The PDK used here is ASAP7 with modified .lib files: the timing, capacitance and power values were changed, while the .lef, .gds and wire RC files are unchanged. All results below are for the modified .lib, and differ from what the original PDK gives.

<file path="src/rtl/l1_cache_responder.sv">
// l1_cache_responder: direct-mapped, write-back, write-allocate L1 cache.
// Hits respond combinationally; a miss runs an optional dirty-line writeback
// followed by a 256-bit line fill, then the request is re-evaluated as a hit.
module l1_cache_responder #(
    parameter int S_INDEX = 3,
    parameter int LINE_W  = 256
) (
    input  logic              clk,
    input  logic              rst,
    input  logic              mem_read,
    input  logic              mem_write,
    input  logic [3:0]        mem_byte_enable,
    input  logic [31:0]       mem_address,
    input  logic [31:0]       mem_wdata,
    output logic [31:0]       mem_rdata,
    output logic              mem_resp,
    output logic              pmem_read,
    output logic              pmem_write,
    output logic [31:0]       pmem_address,
    output logic [LINE_W-1:0] pmem_wdata,
    input  logic [LINE_W-1:0] pmem_rdata,
    input  logic              pmem_resp
);

    localparam int SETS  = 1 << S_INDEX;
    localparam int TAG_W = 32 - 5 - S_INDEX;
    localparam int WORDS = LINE_W / 32;

    typedef logic [WORDS-1:0][31:0] line_t;
    typedef enum logic [1:0] {IDLE, WRITEBACK, ALLOCATE} state_t;

    state_t             state;
    logic [SETS-1:0]    valid_q;
    logic [SETS-1:0]    dirty_q;
    logic [TAG_W-1:0]   tag_q  [SETS];
    line_t              line_q [SETS];
    // Line address of the request that missed; fill targets this, not the
    // live CPU address, so a dropped request still completes coherently.
    logic [31:5]        miss_line_q;

    logic [S_INDEX-1:0] idx;
    logic [2:0]         word;
    logic [TAG_W-1:0]   req_tag;
    logic [S_INDEX-1:0] fill_idx;
    logic [TAG_W-1:0]   fill_tag;
    logic               req;
    logic               hit;
    logic               hit_now;
    logic               wr_hit;
    logic [31:0]        merged;
    logic               unused_ok;

    assign idx      = mem_address[S_INDEX+4:5];
    assign word     = mem_address[4:2];
    assign req_tag  = mem_address[31:S_INDEX+5];
    assign fill_idx = miss_line_q[S_INDEX+4:5];
    assign fill_tag = miss_line_q[31:S_INDEX+5];
    assign req      = mem_read | mem_write;
    assign hit      = valid_q[idx] && (tag_q[idx] == req_tag);
    // Reset forces IDLE and clears valid, so no hit (and no output) in reset.
    assign hit_now  = (state == IDLE) && req && hit;
    // Write wins over read; an all-zero byte enable still acks but changes nothing.
    assign wr_hit   = hit_now && mem_write && (mem_byte_enable != 4'b0000);

    assign mem_resp  = hit_now;
    assign mem_rdata = hit_now ? line_q[idx][word] : 32'h0;
    assign unused_ok = &{1'b0, mem_address[1:0]};

    // Byte-lane merge of CPU write data into the addressed word.
    always_comb begin
        merged = line_q[idx][word];
        for (int b = 0; b < 4; b++) begin
            if (mem_byte_enable[b]) merged[b*8 +: 8] = mem_wdata[b*8 +: 8];
        end
    end

    // Miss FSM with registered pmem outputs; async reset drops them at once.
    always_ff @(posedge clk or negedge rst) begin
        if (!rst) begin
            state        <= IDLE;
            valid_q      <= '0;
            dirty_q      <= '0;
            miss_line_q  <= '0;
            pmem_read    <= 1'b0;
            pmem_write   <= 1'b0;
            pmem_address <= '0;
            pmem_wdata   <= '0;
        end else begin
            case (state)
                IDLE: begin
                    if (req && !hit) begin
                        miss_line_q <= mem_address[31:5];
                        if (valid_q[idx] && dirty_q[idx]) begin
                            state        <= WRITEBACK;
                            pmem_write   <= 1'b1;
                            pmem_address <= {tag_q[idx], idx, 5'b0};
                            pmem_wdata   <= line_q[idx];
                        end else begin
                            state        <= ALLOCATE;
                            pmem_read    <= 1'b1;
                            pmem_address <= {mem_address[31:5], 5'b0};
                        end
                    end else if (wr_hit) begin
                        dirty_q[idx] <= 1'b1;
                    end
                end
                WRITEBACK: begin
                    if (pmem_resp) begin
                        state             <= ALLOCATE;
                        dirty_q[fill_idx] <= 1'b0;
                        pmem_write        <= 1'b0;
                        pmem_wdata        <= '0;
                        pmem_read         <= 1'b1;
                        pmem_address      <= {miss_line_q, 5'b0};
                    end
                end
                ALLOCATE: begin
                    if (pmem_resp) begin
                        state             <= IDLE;
                        valid_q[fill_idx] <= 1'b1;
                        dirty_q[fill_idx] <= 1'b0;
                        pmem_read         <= 1'b0;
                        pmem_address      <= '0;
                    end
                end
                default: state <= IDLE;
            endcase
        end
    end

    // Tag and data arrays: line fill on pmem_resp, byte merge on write hit.
    always_ff @(posedge clk) begin
        if (state == ALLOCATE && pmem_resp) begin
            line_q[fill_idx] <= pmem_rdata;
            tag_q[fill_idx]  <= fill_tag;
        end else if (wr_hit) begin
            line_q[idx][word] <= merged;
        end
    end

endmodule

</file>
<file path="config.mk">
export PLATFORM = asap7
export DESIGN_NAME = l1_cache_responder
export DESIGN_NICKNAME = d
export VERILOG_FILES = /design/src/rtl/l1_cache_responder.sv
export SDC_FILE = /design/constraint.sdc
export NUM_CORES = 2
export LEC_CHECK = 0
export BC_NLDM_LIB_FILES = /design/modified/asap7sc7p5t_AO_RVT_FF_nldm_211120.lib /design/modified/asap7sc7p5t_INVBUF_RVT_FF_nldm_220122.lib /design/modified/asap7sc7p5t_OA_RVT_FF_nldm_211120.lib /design/modified/asap7sc7p5t_SIMPLE_RVT_FF_nldm_211120.lib /design/modified/asap7sc7p5t_SEQ_RVT_FF_nldm_220123.lib
export BUFFER_PORTS_ARGS = -buffer_cell BUFx2_ASAP7_75t_R
export CAP_MARGIN = 10
export CORE_MARGIN = 1
export CORE_UTILIZATION = 55
export CORNER = BC
export DETAILED_ROUTE_END_ITERATION = 7
export PLACE_DENSITY = 0.86
export SLEW_MARGIN = 25
export SYNTH_ARGS = -nofsm -noshare
export SYNTH_HDL_FRONTEND = slang
export SYNTH_SLANG_ARGS = --single-unit
</file>
<file path="constraint.sdc">
# times in ps, capacitances in fF
create_clock -name clk -period 581 [get_ports clk]
set_input_delay 116.2 -clock clk [delete_from_list [all_inputs] [get_ports clk]]
set_output_delay 116.2 -clock clk [all_outputs]
set_load 3 [all_outputs]
</file>
<file path="asap7_excerpts/config.mk">
# Some lines of asap7/config.mk
# A value set with ?= is a default, which the design's own settings replace.
export DONT_USE_CELLS          = *x1p*_ASAP7* *xp*_ASAP7*
export DONT_USE_CELLS          += SDF* ICG*
export IO_PLACER_H             ?= M4
export IO_PLACER_V             ?= M5
export MIN_ROUTING_LAYER       ?= M2
export MIN_CLK_ROUTING_LAYER   ?= M4
export MAX_ROUTING_LAYER       ?= M7
</file>
<file path="asap7_excerpts/tech.lef">
# Some lines of asap7/lef/asap7_tech_1x_201209.lef
LAYER M2
  TYPE ROUTING ;
  DIRECTION HORIZONTAL ;
  WIDTH 0.018 ;
  PITCH 0.045 0.036 ;
END M2
LAYER M3
  TYPE ROUTING ;
  DIRECTION VERTICAL ;
  PITCH 0.036 ;
  WIDTH 0.018 ;
END M3
LAYER M4
  TYPE ROUTING ;
  DIRECTION HORIZONTAL ;
  PITCH 0.048 ;
  WIDTH 0.024 ;
END M4
LAYER M5
  TYPE ROUTING ;
  DIRECTION VERTICAL ;
  PITCH 0.048 ;
  WIDTH 0.024 ;
END M5
LAYER M6
  TYPE ROUTING ;
  DIRECTION HORIZONTAL ;
  PITCH 0.064 ;
  WIDTH 0.032 ;
END M6
LAYER M7
  TYPE ROUTING ;
  DIRECTION VERTICAL ;
  PITCH 0.064 ;
  WIDTH 0.032 ;
  TYPE ROUTING ;
  DIRECTION VERTICAL ;
END M7
# Some lines of asap7/lef/asap7sc7p5t_28_R_1x_220121a.lef
SITE asap7sc7p5t
  CLASS CORE ;
  SIZE 0.054 BY 0.270 ;
END asap7sc7p5t
</file>
<file path="asap7_excerpts/setRC.tcl">
# Some lines of asap7/setRC.tcl
# Resistance in kohm and capacitance in fF, per um of wire. Final timing uses extracted values instead.
set_layer_rc -layer M2 -resistance 4.62311E-02 -capacitance 1.84542E-01
set_layer_rc -layer M3 -resistance 3.63251E-02 -capacitance 1.53955E-01
set_layer_rc -layer M4 -resistance 2.03083E-02 -capacitance 1.89434E-01
set_layer_rc -layer M5 -resistance 1.93005E-02 -capacitance 1.71593E-01
set_layer_rc -layer M6 -resistance 1.18619E-02 -capacitance 1.76146E-01
set_layer_rc -layer M7 -resistance 1.25311E-02 -capacitance 1.47030E-01
set_wire_rc -signal -resistance 3.23151E-02 -capacitance 1.73323E-01
set_wire_rc -clock -resistance 5.13971E-02 -capacitance 1.44549E-01
</file>
<file path="asap7_excerpts/modified/cells.lib">
/* modified .lib (not the original values) */
/* An excerpt, not the whole library; the values are the modified ones that the flow read. It holds,
   for a selection of cell families, the type with the most total area after synthesis. Some cells
   of the worst setup path after synthesis are included. Some of that path's arcs have their delay
   table, with only the index points near the path's slews and loads. Where several tables fit an
   arc's edges, the slowest sets its delay; tables that set no delay on this path are left out.
   Further tables are examples, with their first few index points only. All files have the units and
   conditions of the first. Everything else is left out. */
/* /design/modified/asap7sc7p5t_AO_RVT_FF_nldm_211120.lib (modified) */
library (asap7sc7p5t_AO_RVT_FF_nldm_211120) {
  delay_model : table_lookup;
  capacitive_load_unit (1,ff);
  leakage_power_unit : "1pW";
  time_unit : "1ps";
  voltage_unit : "1V";
  input_threshold_pct_fall : 50;
  input_threshold_pct_rise : 50;
  nom_voltage : 0.77;
  output_threshold_pct_fall : 50;
  output_threshold_pct_rise : 50;
  slew_lower_threshold_pct_fall : 10;
  slew_lower_threshold_pct_rise : 10;
  slew_upper_threshold_pct_fall : 90;
  slew_upper_threshold_pct_rise : 90;
  lu_table_template (delay_template_7x7_x1) {
    variable_1 : input_net_transition;
    variable_2 : total_output_net_capacitance;
  }
  power_lut_template (power_template_7x7_x1) {
    variable_1 : input_transition_time;
    variable_2 : total_output_net_capacitance;
  }
  cell (AOI21x1_ASAP7_75t_R) {
    area : 0.11664;
    leakage_power () {
      value : 52.5152;
    }
    pin (Y) {
      direction : output;
      function : "(!A1 * !B) + (!A2 * !B)";
      max_capacitance : 23.04;
      timing () {
        related_pin : "B";
        timing_sense : negative_unate;
        timing_type : combinational;
        when : "(A1 * !A2)";
        cell_rise (delay_template_7x7_x1) {
          index_1 ("5, 10");
          index_2 ("0.72, 1.44");
          values ( \
            "8.02871, 10.0385", \
            "9.58727, 11.6204" \
          );
        }
      }
      internal_power () {
        related_pin : "B";
        when : "(!A1 * !A2)";
        rise_power (power_template_7x7_x1) {
          index_1 ("5, 10, 20");
          index_2 ("0.36, 0.72");
          values ( \
            "0.302064, 0.306511", \
            "0.296981, 0.299448", \
            "0.300928, 0.301811" \
          );
        }
      }
    }
    pin (A1) {
      direction : input;
      capacitance : 1.1902;
    }
    pin (A2) {
      direction : input;
      capacitance : 1.04618;
    }
    pin (B) {
      direction : input;
      capacitance : 1.19196;
    }
  }
}
/* /design/modified/asap7sc7p5t_INVBUF_RVT_FF_nldm_220122.lib (modified) */
library (asap7sc7p5t_INVBUF_RVT_FF_nldm_211120) {
  lu_table_template (delay_template_7x7_x1) {
    variable_1 : input_net_transition;
    variable_2 : total_output_net_capacitance;
  }
  cell (BUFx2_ASAP7_75t_R) {
    area : 0.0729;
    leakage_power () {
      value : 47.8382;
    }
    pin (Y) {
      direction : output;
      function : "A";
      max_capacitance : 92.16;
    }
    pin (A) {
      direction : input;
      capacitance : 0.502027;
    }
  }
  cell (BUFx6f_ASAP7_75t_R) {
    area : 0.1458;
    pin (Y) {
      direction : output;
      function : "A";
      max_capacitance : 184.32;
      timing () {
        related_pin : "A";
        timing_sense : positive_unate;
        timing_type : combinational;
        cell_fall (delay_template_7x7_x1) {
          index_1 ("5, 10, 20");
          index_2 ("5.76, 11.52");
          values ( \
            "13.8247, 16.675", \
            "15.5835, 18.4548", \
            "18.8081, 21.6268" \
          );
        }
      }
    }
    pin (A) {
      direction : input;
      capacitance : 1.15985;
    }
  }
  cell (INVx1_ASAP7_75t_R) {
    area : 0.04374;
    leakage_power () {
      value : 23.4837;
    }
    pin (Y) {
      direction : output;
      function : "!A";
      max_capacitance : 46.08;
      timing () {
        related_pin : "A";
        timing_sense : negative_unate;
        timing_type : combinational;
        cell_rise (delay_template_7x7_x1) {
          index_1 ("10, 20, 40, 80");
          index_2 ("0.72, 1.44, 2.88, 5.76");
          values ( \
            "6.81146, 9.03558, 12.9658, 20.7934", \
            "8.94693, 11.9012, 16.5565, 24.3882", \
            "11.9301, 15.8478, 22.0839, 31.5269", \
            "16.0349, 21.4139, 29.7268, 42.4394" \
          );
        }
      }
    }
    pin (A) {
      direction : input;
      capacitance : 0.711065;
    }
  }
}
/* /design/modified/asap7sc7p5t_OA_RVT_FF_nldm_211120.lib (modified) */
library (asap7sc7p5t_OA_RVT_FF_nldm_211120) {
  lu_table_template (delay_template_7x7_x1) {
    variable_1 : input_net_transition;
    variable_2 : total_output_net_capacitance;
  }
  power_lut_template (power_template_7x7_x1) {
    variable_1 : input_transition_time;
    variable_2 : total_output_net_capacitance;
  }
  cell (OA21x2_ASAP7_75t_R) {
    area : 0.10206;
    leakage_power () {
      value : 94.7144;
    }
    pin (Y) {
      direction : output;
      function : "(A1 * B) + (A2 * B)";
      max_capacitance : 92.16;
      timing () {
        related_pin : "A1";
        timing_sense : positive_unate;
        timing_type : combinational;
        cell_fall (delay_template_7x7_x1) {
          index_1 ("40, 80");
          index_2 ("1.44, 2.88, 5.76");
          values ( \
            "28.0025, 31.0151, 35.9941", \
            "34.2325, 37.4074, 42.5355" \
          );
        }
      }
      internal_power () {
        related_pin : "B";
        when : "(!A1 * A2)";
        rise_power (power_template_7x7_x1) {
          index_1 ("5, 10, 20");
          index_2 ("1.44, 2.88, 5.76");
          values ( \
            "0.300696, 0.314612, 0.330118", \
            "0.292525, 0.305517, 0.321848", \
            "0.285939, 0.295236, 0.300963" \
          );
        }
      }
    }
    pin (A1) {
      direction : input;
      capacitance : 0.51942;
    }
    pin (A2) {
      direction : input;
      capacitance : 0.544732;
    }
    pin (B) {
      direction : input;
      capacitance : 0.53451;
    }
  }
}
/* /design/modified/asap7sc7p5t_SIMPLE_RVT_FF_nldm_211120.lib (modified) */
library (asap7sc7p5t_SIMPLE_RVT_FF_nldm_250407) {
  lu_table_template (delay_template_7x7) {
    variable_1 : input_net_transition;
    variable_2 : total_output_net_capacitance;
  }
  cell (AND2x2_ASAP7_75t_R) {
    area : 0.08748;
    cell_leakage_power : 54.8337;
    leakage_power () {
      value : 54.8337;
    }
    pin (Y) {
      direction : output;
      function : "(A * B)";
      max_capacitance : 92.16;
      timing () {
        related_pin : "B";
        timing_sense : positive_unate;
        timing_type : combinational;
        cell_fall (delay_template_7x7) {
          index_1 ("10, 20");
          index_2 ("1.44, 2.88, 5.76");
          values ( \
            "18.6858, 21.3779, 25.9666", \
            "22.5235, 25.1972, 29.8061" \
          );
        }
      }
    }
    pin (A) {
      direction : input;
      capacitance : 0.497664;
    }
    pin (B) {
      direction : input;
      capacitance : 0.50777;
    }
  }
  cell (NAND2x1_ASAP7_75t_R) {
    area : 0.08748;
    cell_leakage_power : 57.688;
    leakage_power () {
      value : 57.688;
    }
    pin (Y) {
      direction : output;
      function : "(!A) + (!B)";
      max_capacitance : 46.08;
      timing () {
        related_pin : "A";
        timing_sense : negative_unate;
        timing_type : combinational;
        cell_fall (delay_template_7x7) {
          index_1 ("5, 10, 20");
          index_2 ("2.88, 5.76");
          values ( \
            "10.0029, 15.7534", \
            "11.0543, 16.8359", \
            "12.8173, 18.8233" \
          );
        }
      }
    }
    pin (A) {
      direction : input;
      capacitance : 0.971082;
    }
    pin (B) {
      direction : input;
      capacitance : 0.972495;
    }
  }
  cell (NOR2x1_ASAP7_75t_R) {
    area : 0.08748;
    cell_leakage_power : 45.4142;
    leakage_power () {
      value : 45.4142;
    }
    pin (Y) {
      direction : output;
      function : "(!A * !B)";
      max_capacitance : 46.08;
      timing () {
        related_pin : "A";
        timing_sense : negative_unate;
        timing_type : combinational;
        cell_rise (delay_template_7x7) {
          index_1 ("5, 10, 20");
          index_2 ("0.72, 1.44");
          values ( \
            "6.79579, 8.68784", \
            "8.01646, 9.9689", \
            "9.58907, 11.9169" \
          );
        }
      }
    }
    pin (A) {
      direction : input;
      capacitance : 1.00228;
    }
    pin (B) {
      direction : input;
      capacitance : 1.01585;
    }
  }
  cell (OR3x1_ASAP7_75t_R) {
    area : 0.08748;
    cell_leakage_power : 71.3506;
    leakage_power () {
      value : 71.3506;
    }
    pin (Y) {
      direction : output;
      function : "(A) + (B) + (C)";
      max_capacitance : 46.08;
      timing () {
        related_pin : "B";
        timing_sense : positive_unate;
        timing_type : combinational;
        cell_fall (delay_template_7x7) {
          index_1 ("10, 20");
          index_2 ("0.72, 1.44, 2.88, 5.76");
          values ( \
            "20.2748, 22.8326, 27.0857, 34.4821", \
            "22.4748, 25.0305, 29.2927, 36.6892" \
          );
        }
      }
    }
    pin (A) {
      direction : input;
      capacitance : 0.575252;
    }
    pin (B) {
      direction : input;
      capacitance : 0.539605;
    }
    pin (C) {
      direction : input;
      capacitance : 0.568716;
    }
  }
  cell (TIEHIx1_ASAP7_75t_R) {
    area : 0.04374;
    cell_leakage_power : 0.423775;
    leakage_power () {
      value : 0.423775;
    }
    pin (H) {
      direction : output;
      function : "1";
    }
  }
  cell (XNOR2x2_ASAP7_75t_R) {
    area : 0.16038;
    cell_leakage_power : 94.1626;
    leakage_power () {
      value : 94.1626;
    }
    pin (Y) {
      direction : output;
      function : "(A * B) + (!A * !B)";
      max_capacitance : 92.16;
      timing () {
        related_pin : "A";
        timing_sense : non_unate;
        timing_type : combinational;
        cell_rise (delay_template_7x7) {
          index_1 ("5, 10");
          index_2 ("1.44, 2.88");
          values ( \
            "21.9794, 24.3829", \
            "23.2041, 25.6133" \
          );
        }
      }
    }
    pin (A) {
      direction : input;
      capacitance : 1.03895;
    }
    pin (B) {
      direction : input;
      capacitance : 0.973766;
    }
  }
}
/* /design/modified/asap7sc7p5t_SEQ_RVT_FF_nldm_220123.lib (modified) */
library (asap7sc7p5t_SEQ_RVT_FF_nldm_220123) {
  lu_table_template (delay_template_7x7) {
    variable_1 : input_net_transition;
    variable_2 : total_output_net_capacitance;
  }
  power_lut_template (passive_power_template_7x1) {
    variable_1 : input_transition_time;
  }
  cell (DFFHQNx1_ASAP7_75t_R) {
    area : 0.2916;
    leakage_power () {
      value : 87.4048;
    }
    pin (QN) {
      direction : output;
      function : "IQN";
      max_capacitance : 46.08;
      timing () {
        related_pin : "CLK";
        timing_sense : non_unate;
        timing_type : rising_edge;
        cell_rise (delay_template_7x7) {
          index_1 ("5, 10, 20");
          index_2 ("0.72, 1.44");
          values ( \
            "32.7423, 35.9736", \
            "34.268, 37.4607", \
            "36.7549, 39.9883" \
          );
        }
      }
    }
    pin (CLK) {
      direction : input;
      capacitance : 0.412388;
      internal_power () {
        when : "(!D * !QN)";
        fall_power (passive_power_template_7x1) {
          index_1 ("5, 10, 20");
          values ( \
            "1.2044, 1.19468, 1.18602" \
          );
        }
      }
    }
    pin (D) {
      direction : input;
      capacitance : 0.490866;
    }
    ff (IQN,IQNN) {
      clocked_on : "CLK";
      next_state : "!D";
    }
  }
}
</file>
Results with the modified .lib:
== Cells and area after synthesis, for the excerpt's cell types ==
Instances and area
  DFFHQNx1: count 2240, area 653.184 sq um
  OA21x2: count 1469, area 149.926 sq um
  AOI21x1: count 1202, area 140.201 sq um
  NAND2x1: count 1366, area 119.498 sq um
  AND2x2: count 1185, area 103.664 sq um
  BUFx2: count 800, area 58.320 sq um
  INVx1: count 470, area 20.558 sq um
  OR3x1: count 208, area 18.196 sq um
  NOR2x1: count 165, area 14.434 sq um
  BUFx6f: count 29, area 4.228 sq um
  XNOR2x2: count 4, area 0.642 sq um
  TIEHIx1: count 1, area 0.044 sq um
  types not in the excerpt (35): count 2899, area 433.624 sq um
  total: count 12038, area 1716.518 sq um

== Slew, load and delay along the worst setup path after synthesis ==
No wires, ideal clock.
Start of the path
  path type: input to output
  arrival at the input port: 116.2 ps
Arc by arc
  BUFx6f: timing arc A -> Y, edge in and out fall -> fall, input slew 0.0 ps, fanout 8, load 9.06 fF, arc delay 13.7 ps
  BUFx12f: timing arc A -> Y, edge in and out fall -> fall, input slew 11.5 ps, fanout 10, load 7.46 fF, arc delay 15.4 ps
  BUFx4f: timing arc A -> Y, edge in and out fall -> fall, input slew 7.7 ps, fanout 10, load 6.91 fF, arc delay 17.3 ps
  AND2x2: timing arc B -> Y, edge in and out fall -> fall, input slew 12.4 ps, fanout 1, load 1.19 fF, arc delay 19.1 ps
  AOI21x1: timing arc B -> Y, edge in and out fall -> rise, input slew 8.2 ps, fanout 1, load 0.94 fF, arc delay 9.7 ps
  AOI211x1: timing arc A2 -> Y, edge in and out rise -> fall, input slew 14.6 ps, fanout 3, load 3.12 fF, arc delay 25.7 ps
  OA21x2: timing arc A1 -> Y, edge in and out fall -> fall, input slew 40.8 ps, fanout 3, load 2.47 fF, arc delay 30.3 ps
  OR4x1: timing arc D -> Y, edge in and out fall -> fall, input slew 13.5 ps, fanout 1, load 0.46 fF, arc delay 25.7 ps
  OR5x1: timing arc C -> Y, edge in and out fall -> fall, input slew 8.6 ps, fanout 2, load 1.08 fF, arc delay 32.0 ps
  OR3x1: timing arc B -> Y, edge in and out fall -> fall, input slew 13.3 ps, fanout 4, load 2.36 fF, arc delay 26.3 ps
  INVx1: timing arc A -> Y, edge in and out fall -> rise, input slew 16.5 ps, fanout 1, load 0.97 fF, arc delay 9.1 ps
  NAND2x1: timing arc A -> Y, edge in and out rise -> fall, input slew 10.9 ps, fanout 6, load 4.51 fF, arc delay 14.5 ps
  BUFx2: timing arc A -> Y, edge in and out fall -> fall, input slew 23.3 ps, fanout 10, load 9.73 fF, arc delay 31.0 ps
  INVx1: timing arc A -> Y, edge in and out fall -> rise, input slew 28.1 ps, fanout 1, load 3.00 fF, arc delay 19.2 ps
End of the path
  arrival: 405.2 ps
  data required time: 464.8 ps
  path slack: 59.6 ps

Results with the modified .lib:
==> impl_metrics.json <==
{
  "timing.fmax_mhz": 1700,
  "async_flop_share_pct": 12.8,
  "ir_drop_v": 0.00868,
  "syn_area_um2": 1720,
  "tightest_slew_ps": 242,
  "final_cell_mix": "2240 x DFFHQNx1, 1469 x OA21x2, 1350 x NAND2x1, 1202 x AOI21x1, 1184 x AND2x2",
  "htreeDepth": 3,
  "diodes": 0,
  "layout.nets": 13500,
  "die_h_um": 57.9,
  "synth.avg_cell_area_um2": 0.143,
  "drive_above_1_share_pct": 41.6,
  "path_class": "primary input to primary output",
  "powerDensity_nw_per_um2": 22600,
  "period_share_pct": 101,
  "vias_per_cell": 9.51,
  "dieWidth_um": 57.9,
  "syn_to_final_growth_pct": 11.6,
  "grtUsageTotal_pct": 19.8,
  "cp.required_ps": 465,
  "violations": "setup timing",
  "final_common_cell": "DFFHQNx1",
  "drc": 0,
  "wl_mm": 57.8,
  "instances_no_fill": 13900,
  "num_io_pins": 652,
  "synth.distinct_cells": 47,
  "hold_path.class": "primary input to async pin",
  "synth_area_leaders": "DFFHQNx1 38%, OA21x2 8.7%, AOI21x1 8.2%",
  "synthCells": 12000,
  "drtAntennaViolNets": 0,
  "hold_viol_final": 0,
  "clk_path_buf_depth": 3,
  "cp.arrival_ps": 473,
  "p_total_mw": 43.2,
  "yosysTopAreaCell": "DFFHQNx1",
  "rsz0062_at_grt": "true",
  "skew_ps": 18.0,
  "wire_per_inst_um": 4.15,
  "synth_top_area_share_pct": 38.1,
  "cp_slowest_cell": "OA211x2",
  "path_clk_slew_ps": 15,
  "holdWs_ps": 27.9,
  "portBuffers": 644,
  "core_um2": 3110,
  "clock_latency_ps": 99,
  "initial_core_util_pct": 55.3,
  "dpl.hpwl_mm": 43.1,
  "end_kind": "primary output",
  "grt_pass1_vias": 110000,
  "fillerInstances": 13700,
  "drt-initial-drc-count": 3629,
  "worst-path-max-fanout": 21,
  "fin_crit_ps": 589,
  "root_buffer": "BUFx16f",
  "fin_util_pct": 61.7,
  "grt_pass1_wl_mm": 78.2,
  "maxSlewViolCount": 0,
  "ys.flop_type": "DFFHQNx1",
  "grt-ovfl-total": 0,
  "crit_chain": "BUFx6f, BUFx6f, NAND2x2, BUFx6f, BUFx6f, OA33x2, AND4x1, OA22x2, OA211x2, OA211x2, NOR2x1, BUFx2",
  "yosys_warnings": 1,
  "dp_slack_ps": -13.9,
  "cts_sinks": 2570,
  "place_congestion": 0.703,
  "ys_seq_area_share_pct": 45.3,
  "status": "finished with violations",
  "setup_ws_ps": -8.17,
  "num_rows": 206,
  "crit_path_start_kind": "primary input",
  "timing.final.setup_violations": 12,
  "die-area_um2": 3350,
  "ys_ff_latch": 2570,
  "crit_path_max_incr_delay_ps": 42,
  "dr.pass1.iters": 8,
  "cts_buffers": 120,
  "place_inst": 13700,
  "grt_max_degree": 82,
  "maxCapViolations": 0,
  "worst_path_most_repeated_cell": "BUFx6f",
  "num_vias": 132000,
  "slew_headroom_pct": 24.5,
  "cts_tree": "done",
  "p_leak_nw": 807
}
-- worst paths after layout --
kind,slack [ps],cells past startpoint,from,to
setup / recovery,-8,12,mem_address[5],mem_rdata[5]
hold / removal,28,2,rst,pmem_wdata[194]
setup reg to reg,104,15,tag_q[1][15],line_q[4][167]
hold reg to reg,35,1,tag_q[1][18],tag_q[1][18]
max in group asynchronous,421,3,rst,valid_q[3]
min in group clk,32,2,pmem_resp,pmem_write
-- power by group --
group / internal, mW / total, mW / switching (mW)
sequential: 20.8 / 22.9 / 2.09
combinational: 8.45 / 13.6 / 5.14
clock: 4.66 / 6.74 / 2.08
-- timing repair --
item / 4_1_cts / 5_1_grt
gates cloned: 0 / 2
setup buffers: 0 / 19
gates resized for setup: 7 / 30
hold endpoints to repair: 7 / 0
endpoints found under the setup margin: 23 / 33
pin swaps: 0 / 15
hold buffers: 1 / 0
-- worst max-delay path: cells and delay by family --
family | cells | cell delay [ps]
buf+inv | 5 | 107
simple gates | 3 | 59
compound gates | 4 | 141
-- layout make-up --
class                   count  area [um^2]  share of cell area (%)
repair buffers           1764          179                    9.33
inverters                 472         20.9                    1.09
well taps                 620         18.1                   0.943
multi-input cells        7947          836                    43.6
clock buffers             180         64.5                    3.37
clock inverters            44         4.90                   0.256
tie cells                 335         14.7                   0.765
flip-flops and latches   2570          778                    40.6
-- through the flow --
step,setup TNS (ps),instance area (um^2)
2_1_floorplan,0,1730
3_3_place_gp,-1777,1840
3_5_place_dp,-1862,1840
4_1_cts,0,1910
5_1_grt,-1.47,1920
6_report,-40.4,1920
-- cells in the mapped netlist, types with 17 or more instances --
master,n
AND2x2,1185
OA22x2,273
AOI211x1,31
AND4x1,50
AO21x1,436
OR4x1,127
OAI21x1,209
OAI22x1,243
DFFHQNx1,2240
NOR2x2,32
BUFx6f,29
OA222x2,168
AOI21x1,1202
OA211x2,162
OA21x2,1469
NOR2x1,165
OR3x1,208
OA33x2,159
BUFx2,800
INVx1,470
AND3x1,230
AOI22x1,17
AO22x1,27
NOR3x1,18
NAND2x1,1366
BUFx3,200
BUFx4f,17
AO221x1,54
OR2x2,45
DFFASRHQNx1,330
-- cell families after synthesis --
family,share of synthesized area [%]
other,0.00510
buffers and inverters,6.00
AOI/OAI and AO/OA,30.6
DFF,45.3
xor gates and xnor gates,0.0747
and+or+nand+nor,17.9
-- per-layer routing --
| layer | vias up | global-route usage [%] | wire length [um] |
|---|---|---|---|
| M5 | 140 | 5.88 | 3000 |
| M7 | - | 0.442 | 161 |
| M1 | 44000 | - | - |
| M3 | 15100 | 35.9 | 24600 |
| M4 | 2012 | 15.4 | 14800 |
| M2 | 71100 | 40.8 | 15100 |
| M6 | 44 | 0.125 | 129 |
-- state kept, by name, indices dropped and copies added, names as in the netlist --
register	cells
dirty_q	8
line_q	2048
miss_line_q	27
pmem_address	27
pmem_read	1
pmem_wdata	256
pmem_write	1
state	2
tag_q	192
valid_q	8
(Power assumes the default switching activity.)
